$ cat config.mk
export PLATFORM = asap7
export DESIGN_NAME = saph_float_serialiser_flat
export DESIGN_NICKNAME = d
export VERILOG_FILES = /design/src/rtl/saph_float_serialiser_if.sv /design/src/rtl/saph_float_serialiser.sv /design/src/flat_wrapper.sv
export SDC_FILE = /design/constraint.sdc
export NUM_CORES = 1
export LEC_CHECK = 0
export BUFFER_PORTS_ARGS = -buffer_cell BUFx2_ASAP7_75t_R
export CORE_MARGIN = 1.2
export CORE_UTILIZATION = 55
export CORNER = BC
export CTS_CLUSTER_DIAMETER = 10
export DETAILED_ROUTE_END_ITERATION = 16
export PLACE_DENSITY_LB_ADDON = 0.08
export SLEW_MARGIN = 20
export SYNTH_ARGS = -nofsm -noshare
export SYNTH_HDL_FRONTEND = slang
export SYNTH_SLANG_ARGS = --single-unit
$ cat constraint.sdc
# times in ps, capacitances in fF
create_clock -name clk -period 165 [get_ports clk]
set_input_delay 16.5 -clock clk [delete_from_list [all_inputs] [get_ports clk]]
set_output_delay 16.5 -clock clk [all_outputs]
set_load 2 [all_outputs]
$ cat src/rtl/saph_float_serialiser_if.sv
// Vector-in / element-out stream bundle for the float serialiser.
// Combinational bundle only, no latency of its own.
// The producer side honours in_ready; the consumer side stalls through out_ready.
interface saph_float_serialiser_if #(
  parameter int lanes = 2,
  parameter int fw    = 32
);
  localparam int LW = (lanes > 1) ? $clog2(lanes) : 1;

  logic                      in_valid;
  logic                      in_ready;
  logic [lanes-1:0][fw-1:0]  in_data;
  logic                      out_valid;
  logic                      out_ready;
  logic [fw-1:0]             out_data;
  logic [LW-1:0]             out_lane;
  logic                      out_last;

  // Serialiser side: takes vectors in and drives elements out.
  modport slave (
    input  in_valid, in_data, out_ready,
    output in_ready, out_valid, out_data, out_lane, out_last
  );

  // Environment side: offers vectors and consumes elements.
  modport master (
    output in_valid, in_data, out_ready,
    input  in_ready, out_valid, out_data, out_lane, out_last
  );
endinterface

$ cat src/rtl/saph_float_serialiser.sv
// Buffers multi-lane float vectors in a small FIFO and emits them one lane per cycle.
// Latency: a push into an empty FIFO appears on the output on the next cycle.
// Backpressure: in_ready drops when full (overflow is sticky); out_ready stalls the lane walk.
module saph_float_serialiser #(
  parameter int lanes = 2,
  parameter int depth = 4,
  parameter int fw    = 32
) (
  input  logic                         clk,
  input  logic                         rst,
  saph_float_serialiser_if.slave       bus,
  output logic [$clog2(depth+1)-1:0]   level,
  output logic                         overflow
);
  localparam int AW = $clog2(depth);
  localparam int LW = (lanes > 1) ? $clog2(lanes) : 1;
  localparam int CW = $clog2(depth + 1);

  // Element values are opaque bit patterns; nothing here interprets them.
  logic [lanes-1:0][fw-1:0] mem_q [depth];

  logic [AW-1:0] wr_ptr_q, wr_ptr_d;
  logic [AW-1:0] rd_ptr_q, rd_ptr_d;
  logic [CW-1:0] level_q, level_d;
  logic [LW-1:0] lane_q, lane_d;
  logic          ovf_q, ovf_d;

  logic in_rdy, out_vld, push, xfer, last_lane, pop;

  // Handshake flags come from registered state only, so no in->out or out_ready->in_ready path.
  always_comb begin
    in_rdy    = !rst && (level_q != CW'(depth));
    out_vld   = !rst && (level_q != '0);
    push      = bus.in_valid && in_rdy;
    xfer      = out_vld && bus.out_ready;
    last_lane = (lane_q == LW'(lanes - 1));
    pop       = xfer && last_lane;
  end

  // Next-state for pointers, lane counter, occupancy and sticky overflow.
  always_comb begin
    wr_ptr_d = wr_ptr_q;
    rd_ptr_d = rd_ptr_q;
    level_d  = level_q;
    lane_d   = lane_q;
    ovf_d    = ovf_q;
    if (push) wr_ptr_d = wr_ptr_q + AW'(1);
    if (pop)  rd_ptr_d = rd_ptr_q + AW'(1);
    if (xfer) lane_d = last_lane ? '0 : lane_q + LW'(1);
    case ({push, pop})
      2'b10:   level_d = level_q + CW'(1);
      2'b01:   level_d = level_q - CW'(1);
      default: level_d = level_q;
    endcase
    // A refused push is dropped; only the flag records it.
    if (bus.in_valid && !in_rdy) ovf_d = 1'b1;
  end

  // Control state register; reset also discards a partially sent head.
  always_ff @(posedge clk) begin
    if (rst) begin
      wr_ptr_q <= '0;
      rd_ptr_q <= '0;
      level_q  <= '0;
      lane_q   <= '0;
      ovf_q    <= 1'b0;
    end else begin
      wr_ptr_q <= wr_ptr_d;
      rd_ptr_q <= rd_ptr_d;
      level_q  <= level_d;
      lane_q   <= lane_d;
      ovf_q    <= ovf_d;
    end
  end

  // Vector storage; push already excludes reset and full cycles.
  always_ff @(posedge clk) begin
    if (push) mem_q[wr_ptr_q] <= bus.in_data;
  end

  // Present the current lane of the head vector.
  always_comb begin
    bus.in_ready  = in_rdy;
    bus.out_valid = out_vld;
    bus.out_data  = mem_q[rd_ptr_q][lane_q];
    bus.out_lane  = lane_q;
    bus.out_last  = last_lane;
    level         = level_q;
    overflow      = ovf_q;
  end
endmodule

$ cat src/flat_wrapper.sv
// flat-port wrapper written by rule: the top's interface ports become plain ports
module saph_float_serialiser_flat 
#(
  parameter int lanes = 2,
  parameter int depth = 4,
  parameter int fw    = 32
)
  (clk, rst, level, overflow, bus_in_valid, bus_in_data, bus_out_ready, bus_in_ready, bus_out_valid, bus_out_data, bus_out_lane, bus_out_last);
  saph_float_serialiser_if #(.lanes(lanes), .fw(fw)) bus_i ();
  input  logic clk;
  input  logic rst;
  output logic [$clog2(depth+1)-1:0] level;
  output logic overflow;
  input wire logic [$bits(bus_i.in_valid)-1:0] bus_in_valid;
  input wire logic [$bits(bus_i.in_data)-1:0] bus_in_data;
  input wire logic [$bits(bus_i.out_ready)-1:0] bus_out_ready;
  output wire logic [$bits(bus_i.in_ready)-1:0] bus_in_ready;
  output wire logic [$bits(bus_i.out_valid)-1:0] bus_out_valid;
  output wire logic [$bits(bus_i.out_data)-1:0] bus_out_data;
  output wire logic [$bits(bus_i.out_lane)-1:0] bus_out_lane;
  output wire logic [$bits(bus_i.out_last)-1:0] bus_out_last;
  assign bus_i.in_valid = bus_in_valid;
  assign bus_i.in_data = bus_in_data;
  assign bus_i.out_ready = bus_out_ready;
  assign bus_in_ready = bus_i.in_ready;
  assign bus_out_valid = bus_i.out_valid;
  assign bus_out_data = bus_i.out_data;
  assign bus_out_lane = bus_i.out_lane;
  assign bus_out_last = bus_i.out_last;
  saph_float_serialiser #(.lanes(lanes), .depth(depth), .fw(fw)) u_core (.clk(clk), .rst(rst), .bus(bus_i), .level(level), .overflow(overflow));
endmodule
### After elaboration in Yosys (flattened, before gate mapping)

Memory sizes are Yosys's and may differ from the RTL's. A register that Yosys moved wholly into a read port is not among the register bits.
Cells that the tools add are included.

| operators by class | value |
|---|---|
| add/sub/neg operators | 5 |
| order comparisons | 1 |
| equality and inequality tests | 3 |
| mux-type cells | 8 |
| reduce and logical (&&, ||, !) cells | 10 |

Operator list:

| operator | count |
|---|---|
| 2-to-1 mux 32 bit | 2 |
| logical AND 1 bit | 6 |
| one-hot mux 3 bit (2 select lines) | 1 |
| adder 2 x 1 -> 2 bit, second input constant | 2 |
| 2-to-1 mux 2 bit | 2 |
| adder 3 x 1 -> 3 bit, second input constant | 1 |
| 2-to-1 mux 1 bit | 3 |
| != test 3 bit, second input constant | 1 |
| nonzero test 3 bit | 1 |
| subtractor 3 x 1 -> 3 bit, second input constant | 1 |
| equality test 2 x 1 -> 1 bit, second input constant | 1 |
| equality test 2 bit, second input constant | 1 |
| zero test 1 bit | 2 |
| less-than comparator 1 x 2 -> 1 bit, second input constant | 1 |
| nonzero test 2 bit | 1 |
| adder 1 bit, second input constant | 1 |

| storage, ports and cells | value |
|---|---|
| register bits | 9 |
| memory bits (writable) | 256 |
| bits of input ports | 68 |
| output and inout bits | 40 |
| logic and storage cells | 33 |
| memories | 1 |

Memories:

| memory | words | bits a word | read ports | clocked after Yosys merged registers in | write ports | RTL line | RTL |
|---|---|---|---|---|---|---|---|
| u_core.mem_q | 4 | 64 | 1 | 1 | 1 | saph_float_serialiser.sv:20 | `logic [lanes-1:0][fw-1:0] mem_q [depth];` |

### Depth between registers and ports, before layout

Gate-level depths: netlist (run 1).

| depth | value |
|---|---|
| depth in word-level cells | 6 |
| gate-level depth with buffers | 8 |

### Least setup slack after synthesis (run 1)

Ideal clock, no wire load.

| timing | value |
|---|---|
| path type | reg2out |
| from | register (tool-made name) |
| to | output bus_out_data[17] |
| arrival | 171.4 ps |
| slack | -22.9 ps |
| stages on the path, launching flop included | 8 |
| buffers on the path | 3 |
| cells stage by stage | DFFHQNx1 > BUFx2 > BUFx2 > BUFx2 > NAND2x1 > OA211x2 > AO21x1 > OA21x2 |

RTL lines:

| element | RTL line | RTL |
|---|---|---|
| end, declared | flat_wrapper.sv:19 | `output wire logic [$bits(bus_i.out_data)-1:0] bus_out_data;` |

==> results of run 1 <==
cells by family after synthesis:
| family | synth area share |
|---|---|
| and+or+nand+nor | 0.138 |
| AOI/OAI and AO/OA | 0.341 |
| xor gates and xnor gates | 0.00182 |
| buffers and inverters | 0.0971 |
| DFF | 0.423 |
metrics by stage:
step,utilization,cell area (sq um),worst slack (ps),cells,hold WS (ps)
6_report,0.754,249,-114,2116,3.07
5_1_grt,0.754,249,-123,2116,-0.275
4_1_cts,0.735,243,-113,2095,0.0962
3_5_place_dp,0.596,197,-36.5,1663,34.2
3_3_place_gp,0.596,197,-36.4,1663,34.4
2_1_floorplan,-,186,-13.1,1454,19.5
sequential cells by signal (all words and copies together), names as in the netlist, named ones only:
register             flops
u_core.mem_q           256
u_core.level             3
u_core.rd_ptr_q          2
u_core.wr_ptr_q          2
u_core.bus.out_lane      1
u_core.overflow          1
worst paths after layout:
path | startpoint | end | slack, ps
setup reg to reg | u_core.wr_ptr_q[0] | u_core.mem_q[1][7] | -44
setup / recovery | flop | bus_out_data[7] | -114
hold reg to reg | u_core.mem_q[3][47] | u_core.mem_q[3][47] | 44
hold / removal | bus_in_data[24] | u_core.mem_q[1][24] | 3
synthesized netlist by cell type:
cell / count / share of area
BUFx12f: 1 / 0.0014
XOR2x2: 1 / 0.00087
AO21x1: 323 / 0.15
BUFx2: 84 / 0.033
AOI21x1: 163 / 0.10
INVx4: 1 / 0.00047
AND2x4: 3 / 0.0024
BUFx4f: 2 / 0.0013
NAND2x2: 1 / 0.00079
NAND2x1: 99 / 0.047
BUFx6f: 14 / 0.011
BUFx3: 35 / 0.017
OA211x2: 98 / 0.062
OA21x2: 36 / 0.020
OR4x1: 2 / 0.0011
OAI21x1: 2 / 0.0013
AOI211x1: 1 / 0.00095
NOR2x1: 36 / 0.017
INVx1: 139 / 0.033
DFFHQNx1: 267 / 0.42
OR5x1: 2 / 0.0013
XNOR2x1: 1 / 0.00095
AND2x2: 5 / 0.0024
AND4x1: 3 / 0.0017
OR3x1: 34 / 0.016
AND3x1: 101 / 0.048
critical path: stages, from the launching register on:
cell	delay, ps
DFFHQNx3	57
BUFx6f	20
BUFx6f	17
NAND2x1	7
OA211x2	25
AO21x1	20
OA21x2	19
BUFx2	16
repair_timing:
action,in CTS,in global routing
gates cloned,42,8
pin swaps,121,77
gates resized for setup,213,117
setup buffers,42,28
endpoints found under the setup margin,301,304
hold buffers,294,5
endpoints found under the hold margin,267,9
cell type report:
type                            count  area (sq um)  share of cell area
Clock inverter                      2         0.423             0.00170
Clock buffer                       52          7.29              0.0293
Timing Repair Buffer              607          63.6               0.255
Sequential cell                   267          77.9               0.313
Tap cell                          134          3.91              0.0157
Inverter                          140          6.37              0.0256
Multi-Input combinational cell    914          89.3               0.359
layer usage:
layer	global-route usage	wire, microns	vias up
M7	0	0	-
M6	0	0	0
M5	0.0191	114	0
M4	0.0217	574	101
M3	0.296	2560	1126
M2	0.313	1770	8627
M1	-	-	5995
power breakdown:
part / switching [mW] / internal (mW)
combinational: 0.961 / 1.38
sequential: 0.465 / 3.45
clock: 0.903 / 1.08
total: 2.33 / 5.91
==> out/summary.txt, run 1 <==
Most frequent cells in the layout - 393 x BUFx2, 323 x AO21x1, 265 x DFFHQNx1, 163 x AOI21x1, 133 x INVx1
Max Root-Sink Buffers - 3
PwrDens - 33100 nW/um^2
CTS clk-pin slew, worst paths - 14 ps
Die X - 20.7 microns
Starting Density - 0.558
Vias in the first global route - 14200
ANT cells - 0
First-pass GRT wire length - 7.49 mm
Core Rows - 67
CTS buffer count - 31
CTS root buffer - BUFx4
Fin Setup TNS - -11632 ps
Final wirelength - 5.01 mm
Cells on worst reg2reg path - 5
RSZ-0062 raised after global routing - true
CTS H-tree depth - 1
Final RePlAce weighted congestion - 0.563
Total Power - 8.24 mW
Seq/Total Area, Yosys - 0.423
Post-DP HPWL - 2.78 mm
# port buffers - 107
Drt wl/cell - 2.37 microns
# setup viols final - 304
Fillers - 1523
Full die area - 429 sq um
Failing checks - negative setup slack
Cell count of the worst hold path - 6
Crit Path Max Fanout - 11
Post-Syn Nets - 1522
Synth Instances - 1454
Number of max-cap violations - 0
P&R area growth vs syn - 35.0%
Static Leak - 175 nW
CP Capture Type - primary output
Max_slew headroom - 0.473
Clock Sinks - 267
CORE AREA - 330 sq um
Worst-Margin Slew - 169 ps
CTS tree - built
Vias per cell - 7.49
WP data required - 149 ps
Ys Warns - 1
GR Util All Layers - 0.135
Synth Cell Area - 184 sq um
Commonest non-fill, non-tap cell in the layout - BUFx2
Initial DRC count - 240
DIE HEIGHT - 20.7 microns
Fmax - 3.59 GHz
Max-slew violation count - 0
Minimum clock period after layout - 279 ps
Final worst path period share - 1.69
GR Overflow Total - 0
Critical path arrival - 262 ps
Vias - 15800
#FFs+latches synth - 267
DRC - 0
Startpoint types - flop
WS Path Type - reg -> out
DRT Pass-1 Iters - 4
# nets final - 2029
Max VDD drop - 10.3 mV
Post-route setup slack - -114 ps
Synthesized area per cell - 0.127 sq um
Skew final - 5.78 ps
Share of cells above drive strength 1 - 0.415
Status - finished, violations left
Routed Antenna Nets - 0
Boundary Pins - 108
Worst-skew pair later-pin latency - 77 ps
Min-Delay Path Class - in -> reg
Final Hold Viols - 0
Largest net degree at the start of global routing - 40
Number of distinct library cells after synthesis - 26
(Power assumes the default switching activity.)
==> run 2, diff against run 1 <==
--- a/config.mk
+++ b/config.mk
@@ -9,9 +9,12 @@
 export CORE_MARGIN = 1.2
 export CORE_UTILIZATION = 55
 export CORNER = BC
+export CTS_BUF_LIST = BUFx2_ASAP7_75t_R
 export CTS_CLUSTER_DIAMETER = 10
 export DETAILED_ROUTE_END_ITERATION = 16
+export GPL_ROUTABILITY_DRIVEN = 1
 export PLACE_DENSITY_LB_ADDON = 0.08
+export REMOVE_ABC_BUFFERS = 1
 export SLEW_MARGIN = 20
 export SYNTH_ARGS = -nofsm -noshare
 export SYNTH_HDL_FRONTEND = slang
==> out/summary.txt, run 2 (synthesized netlist as in run 1, its figures left out) <==
CTS clk-pin slew, worst paths - 20 ps (was 14 ps)
CTS H-tree depth - 2 (was 1)
Min-Delay Path Class - in -> reg (unchanged)
GR Overflow Total - 0 (unchanged)
CP Capture Type - primary output (unchanged)
Crit Path Max Fanout - 8 (was 11)
CTS tree - built (unchanged)
Hold endpoint - u_core.overflow (was u_core.mem_q[1][24])
RSZ-0062 raised after global routing - true (unchanged)
Vias in the first global route - 14400 (was 14200)
Worst r2r src - u_core.wr_ptr_q[0] (unchanged)
Clock Sinks - 267 (unchanged)
Max reg flops - 256 (unchanged)
Minimum clock period after layout - 269 ps (was 279 ps)
# nets final - 2023 (was 2029)
Cell count of the worst hold path - 6 (unchanged)
Final worst path period share - 1.63 (was 1.69)
Reg-to-Reg End - u_core.mem_q[1][11] (was u_core.mem_q[1][7])
Boundary Pins - 108 (unchanged)
Post-route setup slack - -104 ps (was -114 ps)
Reg2reg setup slack - -73 ps (was -44 ps)
Final Hold Viols - 0 (unchanged)
P_int - 5.42 mW (was 5.91 mW)
CTS buffer count - 47 (was 31)
Starting Density - 0.558 (unchanged)
Max_slew headroom - 0.234 (was 0.473)
Die X - 20.7 microns (unchanged)
Power share of the clock group - 0.194 (was 0.241)
Largest net degree at the start of global routing - 51 (was 40)
PwrDens - 31100 nW/um^2 (was 33100 nW/um^2)
# setup viols final - 303 (was 304)
Area post-placement - 199 sq um (was 197 sq um)
Max VDD drop - 8.34 mV (was 10.3 mV)
Non-filler cells in the finished layout - 2118 (was 2116)
Cells on worst reg2reg path - 5 (unchanged)
Number of max-cap violations - 0 (unchanged)
P&R area growth vs syn - 34.2% (was 35.0%)
Final RePlAce weighted congestion - 0.551 (was 0.563)
CTS root buffer - BUFx2 (was BUFx4)
First-pass GRT wire length - 7.50 mm (was 7.49 mm)
Critical path arrival - 252 ps (was 262 ps)
Vias per cell - 7.38 (was 7.49)
Most frequent cells in the layout - 439 x BUFx2, 323 x AO21x1, 265 x DFFHQNx1, 163 x AOI21x1, 135 x INVx1 (was 393 x BUFx2, 323 x AO21x1, 265 x DFFHQNx1, 163 x AOI21x1, 133 x INVx1)
ANT cells - 0 (unchanged)
Drt wl/cell - 2.30 microns (was 2.37 microns)
DRC - 0 (unchanged)
Share of cells above drive strength 1 - 0.414 (was 0.415)
Beginning of the worst hold path - bus_in_valid (was bus_in_data[24])
Fillers - 1630 (was 1523)
DRT Pass-1 Iters - 4 (unchanged)
GR Util All Layers - 0.134 (was 0.135)
Static Leak - 174 nW (was 175 nW)
Vias - 15600 (was 15800)
Psw - 2.28 mW (was 2.33 mW)
Max-slew violation count - 0 (unchanged)
Startpoint types - flop (unchanged)
Core Rows - 67 (unchanged)
Routed Antenna Nets - 0 (unchanged)
Commonest non-fill, non-tap cell in the layout - BUFx2 (unchanged)
Final wirelength - 4.86 mm (was 5.01 mm)
Worst-skew pair later-pin latency - 71 ps (was 77 ps)
Power share of the combinational group - 0.299 (was 0.284)
# port buffers - 107 (unchanged)
Worst-Margin Slew - 245 ps (was 169 ps)
Status - finished, violations left (unchanged)
Full die area - 429 sq um (unchanged)
Skew final - 8.78 ps (was 5.78 ps)
Initial DRC count - 328 (was 240)
Reg with most FFs - u_core.mem_q (unchanged)
Design area - 247 sq um (was 249 sq um)
WS Path Type - reg -> out (unchanged)
CORE AREA - 330 sq um (unchanged)
Sequential Power Share - 0.506 (was 0.476)
Switching share of total power - 0.296 (was 0.283)
Failing checks - negative setup slack (unchanged)
Fmax - 3.72 GHz (was 3.59 GHz)
Dpl cells - 1670 (was 1663)
WP data required - 149 ps (about the same)
Setup WS pre-CTS - -28.7 ps (was -36.5 ps)
DIE HEIGHT - 20.7 microns (unchanged)
Max Root-Sink Buffers - 3 (unchanged)
Post-DP HPWL - 2.69 mm (was 2.78 mm)
-- run 2: cell count changes in the layout (fill, tap and decap cells not counted), moves of 5 or more --
cell	previous run	this run
BUFx2	393	439
BUFx8	28	0
BUFx4f	19	7
BUFx3	57	47
BUFx12f	56	61
-- run 2: cell type report --
type                            count  area (sq um)  area share
Multi-Input combinational cell    915          89.4       0.362
Clock buffer                       78          5.69      0.0230
Sequential cell                   267          77.9       0.315
Inverter                          140          6.30      0.0255
Timing Repair Buffer              584          64.1       0.259
Tap cell                          134          3.91      0.0158
-- run 2: per-stage QoR --
stage / hold slack [ps] / TNS [ps] / total power, mW / util
global route: 1.29 / -15788 / 7.91 / 0.749
detailed placement: 35.6 / -4434 / 5.94 / 0.603
floorplan: 11.2 / -133615 / 5.58 / -
finish: 6.52 / -15017 / 7.70 / 0.749
CTS: 0.354 / -12907 / 7.66 / 0.741
global placement: 35.3 / -4510 / 5.92 / 0.603
-- run 2: critical path: stages, from the launching register on --
cell and delay (ps):
DFFHQNx3 55, BUFx6f 20, BUFx4f 20, NAND2x1 6
OA211x2 25, AO21x1 16, OA21x2 17, BUFx2 16
-- run 2: what timing repair did --
item	4_1_cts	5_1_grt
endpoints found under the hold margin	267	5
endpoints found under the setup margin	298	304
pin swaps	195	64
setup buffers	51	19
hold buffers	263	2
gates resized for setup	235	70
gates cloned	51	5
-- run 2: how the worst max path moves through the flow --
stage / endpoint / depth (start not counted) / slack (ps)
3_5_place_dp: bus_out_data[29] / 5 / -29
3_3_place_gp: bus_out_data[14] / 5 / -28
2_1_floorplan: u_core.wr_ptr_q[1] / 4 / -629
6_report: bus_out_data[5] / 7 / -104
4_1_cts: bus_out_data[20] / 7 / -103
5_1_grt: bus_out_data[25] / 5 / -114
-- run 2: power by group through the flow --
stage          Combinational [mW]  Sequential [mW]  Clock, mW
2_1_floorplan                1.62             3.97          0
3_3_place_gp                 1.94             3.98          0
3_5_place_dp                 1.95             3.99          0
4_1_cts                      2.27             3.89       1.49
5_1_grt                      2.40             3.93       1.58
6_report                     2.30             3.90       1.50
-- run 2: layer usage --
layer	global-route usage	wire, microns	part of all wire	up-vias
M2	0.311	1770	0.36	8483
M4	0.0274	528	0.11	126
M6	0	0	0	0
M1	-	-	-	5990
M7	0	0	0	-
M3	0.283	2450	0.50	1027
M5	0.0274	123	0.025	0
==> run 3, diff against run 2 <==
--- a/config.mk
+++ b/config.mk
@@ -13,9 +13,11 @@
 export CTS_CLUSTER_DIAMETER = 10
 export DETAILED_ROUTE_END_ITERATION = 16
 export GPL_ROUTABILITY_DRIVEN = 1
+export MAX_ROUTING_LAYER = M5
 export PLACE_DENSITY_LB_ADDON = 0.08
 export REMOVE_ABC_BUFFERS = 1
 export SLEW_MARGIN = 20
 export SYNTH_ARGS = -nofsm -noshare
 export SYNTH_HDL_FRONTEND = slang
 export SYNTH_SLANG_ARGS = --single-unit
+export TNS_END_PERCENT = 20
==> out/summary.txt, run 3 (synthesized netlist as in run 1, its figures left out) <==
Status - finished, violations left (unchanged)
Failing checks - negative setup slack (unchanged)
CTS H-tree depth - 2 (unchanged)
# setup viols final - 299 (was 303)
Min-Delay Path Class - in -> reg (unchanged)
WP data required - 149 ps (about the same)
WS Path Type - reg -> out (unchanged)
Drt wl/cell - 2.18 microns (was 2.30 microns)
Area post-placement - 199 sq um (about the same)
First-pass GRT wire length - 6.99 mm (was 7.50 mm)
Max_slew headroom - 0.735 (was 0.234)
Clock Sinks - 267 (unchanged)
P&R area growth vs syn - 26.6% (was 34.2%)
Worst-skew pair later-pin latency - 70 ps (was 71 ps)
Total Power - 7.58 mW (was 7.70 mW)
Final wirelength - 4.52 mm (was 4.86 mm)
Final Hold Viols - 0 (unchanged)
Number of max-cap violations - 0 (unchanged)
Static Leak - 155 nW (was 174 nW)
Crit Path Max Fanout - 21 (was 8)
Largest net degree at the start of global routing - 34 (was 51)
Design area - 233 sq um (was 247 sq um)
Fin Setup TNS - -10425 ps (was -15017 ps)
Cells on worst reg2reg path - 9 (was 5)
Max-slew violation count - 0 (unchanged)
CTS buffer count - 47 (unchanged)
Cell count of the worst hold path - 6 (unchanged)
Share of cells above drive strength 1 - 0.399 (was 0.414)
Worst r2r src - u_core.level[1] (was u_core.wr_ptr_q[0])
Routed M4 length - 401 microns (was 528 microns)
DRT Pass-1 Iters - 4 (unchanged)
Final worst path period share - 1.64 (was 1.63)
GR Util All Layers - 0.162 (was 0.134)
PwrDens - 32500 nW/um^2 (was 31100 nW/um^2)
Fmax - 3.69 GHz (was 3.72 GHz)
Routed Antenna Nets - 0 (unchanged)
Dpl cells - 1679 (was 1670)
Beginning of the worst hold path - bus_in_data[31] (was bus_in_valid)
Vias - 15100 (was 15600)
# nets final - 1971 (was 2023)
Commonest non-fill, non-tap cell in the layout - BUFx2 (unchanged)
M3 WL - 2.27 mm (was 2.45 mm)
Core Rows - 67 (unchanged)
DIE HEIGHT - 20.7 microns (unchanged)
Vias per cell - 7.31 (was 7.38)
Reg-to-Reg End - u_core.mem_q[0][63] (was u_core.mem_q[1][11])
Full die area - 429 sq um (unchanged)
Startpoint types - flop (unchanged)
Starting Density - 0.558 (unchanged)
Max VDD drop - 7.63 mV (was 8.34 mV)
CORE AREA - 330 sq um (unchanged)
Wl on M2 - 1.73 mm (was 1.77 mm)
ANT cells - 0 (unchanged)
Non-filler cells in the finished layout - 2071 (was 2118)
Minimum clock period after layout - 271 ps (was 269 ps)
Vias in the first global route - 13700 (was 14400)
Critical path arrival - 255 ps (was 252 ps)
Skew final - 5.55 ps (was 8.78 ps)
RSZ-0062 raised after global routing - true (unchanged)
Most frequent cells in the layout - 437 x BUFx2, 323 x AO21x1, 265 x DFFHQNx1, 163 x AOI21x1, 136 x INVx1 (was 439 x BUFx2, 323 x AO21x1, 265 x DFFHQNx1, 163 x AOI21x1, 135 x INVx1)
CTS tree - built (unchanged)
CTS root buffer - BUFx2 (unchanged)
CP Capture Type - primary output (unchanged)
Boundary Pins - 108 (unchanged)
Post-route setup slack - -106 ps (was -104 ps)
# port buffers - 107 (unchanged)
Max Root-Sink Buffers - 3 (unchanged)
Max reg flops - 256 (unchanged)
Hold endpoint - u_core.mem_q[0][31] (was u_core.overflow)
Worst-Margin Slew - 84.9 ps (was 245 ps)
Fillers - 1781 (was 1630)
GR Overflow Total - 0 (unchanged)
WHS - 7.21 ps (was 6.52 ps)
Reg with most FFs - u_core.mem_q (unchanged)
DRC - 0 (unchanged)
Initial DRC count - 275 (was 328)
Reg2reg setup slack - -40 ps (was -73 ps)
Die X - 20.7 microns (unchanged)
Final RePlAce weighted congestion - 0.617 (was 0.551)
CTS clk-pin slew, worst paths - 20 ps (about the same)
Post-DP HPWL - 2.72 mm (was 2.69 mm)
[run 3: how the worst max path moves through the flow]
stage,startpoint,end,slack (ps),cells past startpoint
CTS,flop,bus_out_data[19],-105,7
global route,flop,bus_out_data[30],-115,7
floorplan,u_core.level[1],u_core.wr_ptr_q[1],-629,4
finish,flop,bus_out_data[29],-106,6
global placement,flop,bus_out_data[30],-27,7
detailed placement,flop,bus_out_data[19],-28,7
[run 3: per-layer routing]
layer,vias to the layer above,global-route usage,part of all wire
M1,5889,-,-
M2,8286,0.288,0.38
M3,841,0.268,0.50
M4,126,0.0207,0.089
M5,0,0.0248,0.025
M6,0,-,0
M7,-,-,0
[run 3: critical path: stages (launching register included)]
cell	delay, ps
DFFHQNx3	55
BUFx6f	22
BUFx12f	18
OA211x2	31
OR3x1	20
OA21x2	13
BUFx2	15
[run 3: cell type report]
type	instances	area, sq um	area share
flip-flops and latches	267	77.9	0.334
clock inverters	9	0.539	0.00231
multi-input cells	912	88.9	0.381
clock buffers	74	5.39	0.0231
repair buffers	535	50.3	0.216
inverters	140	6.28	0.0269
well taps	134	3.91	0.0168
[run 3: stage by stage]
step | util | setup WS, ps
floorplan | - | -629
global placement | 0.603 | -26.6
detailed placement | 0.603 | -28.0
CTS | 0.699 | -105
global route | 0.706 | -115
finish | 0.706 | -106
[run 3: where the power goes]
part	switching, mW	internal [mW]
registers	0.461	3.44
clock network	0.919	0.598
logic	0.889	1.28
total	2.27	5.31
[run 3: timing repair]
item | 4_1_cts | 5_1_grt
pin swaps | 92 | 35
hold endpoints to repair | 267 | 0
hold buffers | 266 | 0
resized for setup | 70 | 51
setup endpoints to repair | 301 | 303
gates cloned | 18 | 3
setup buffers | 19 | 8
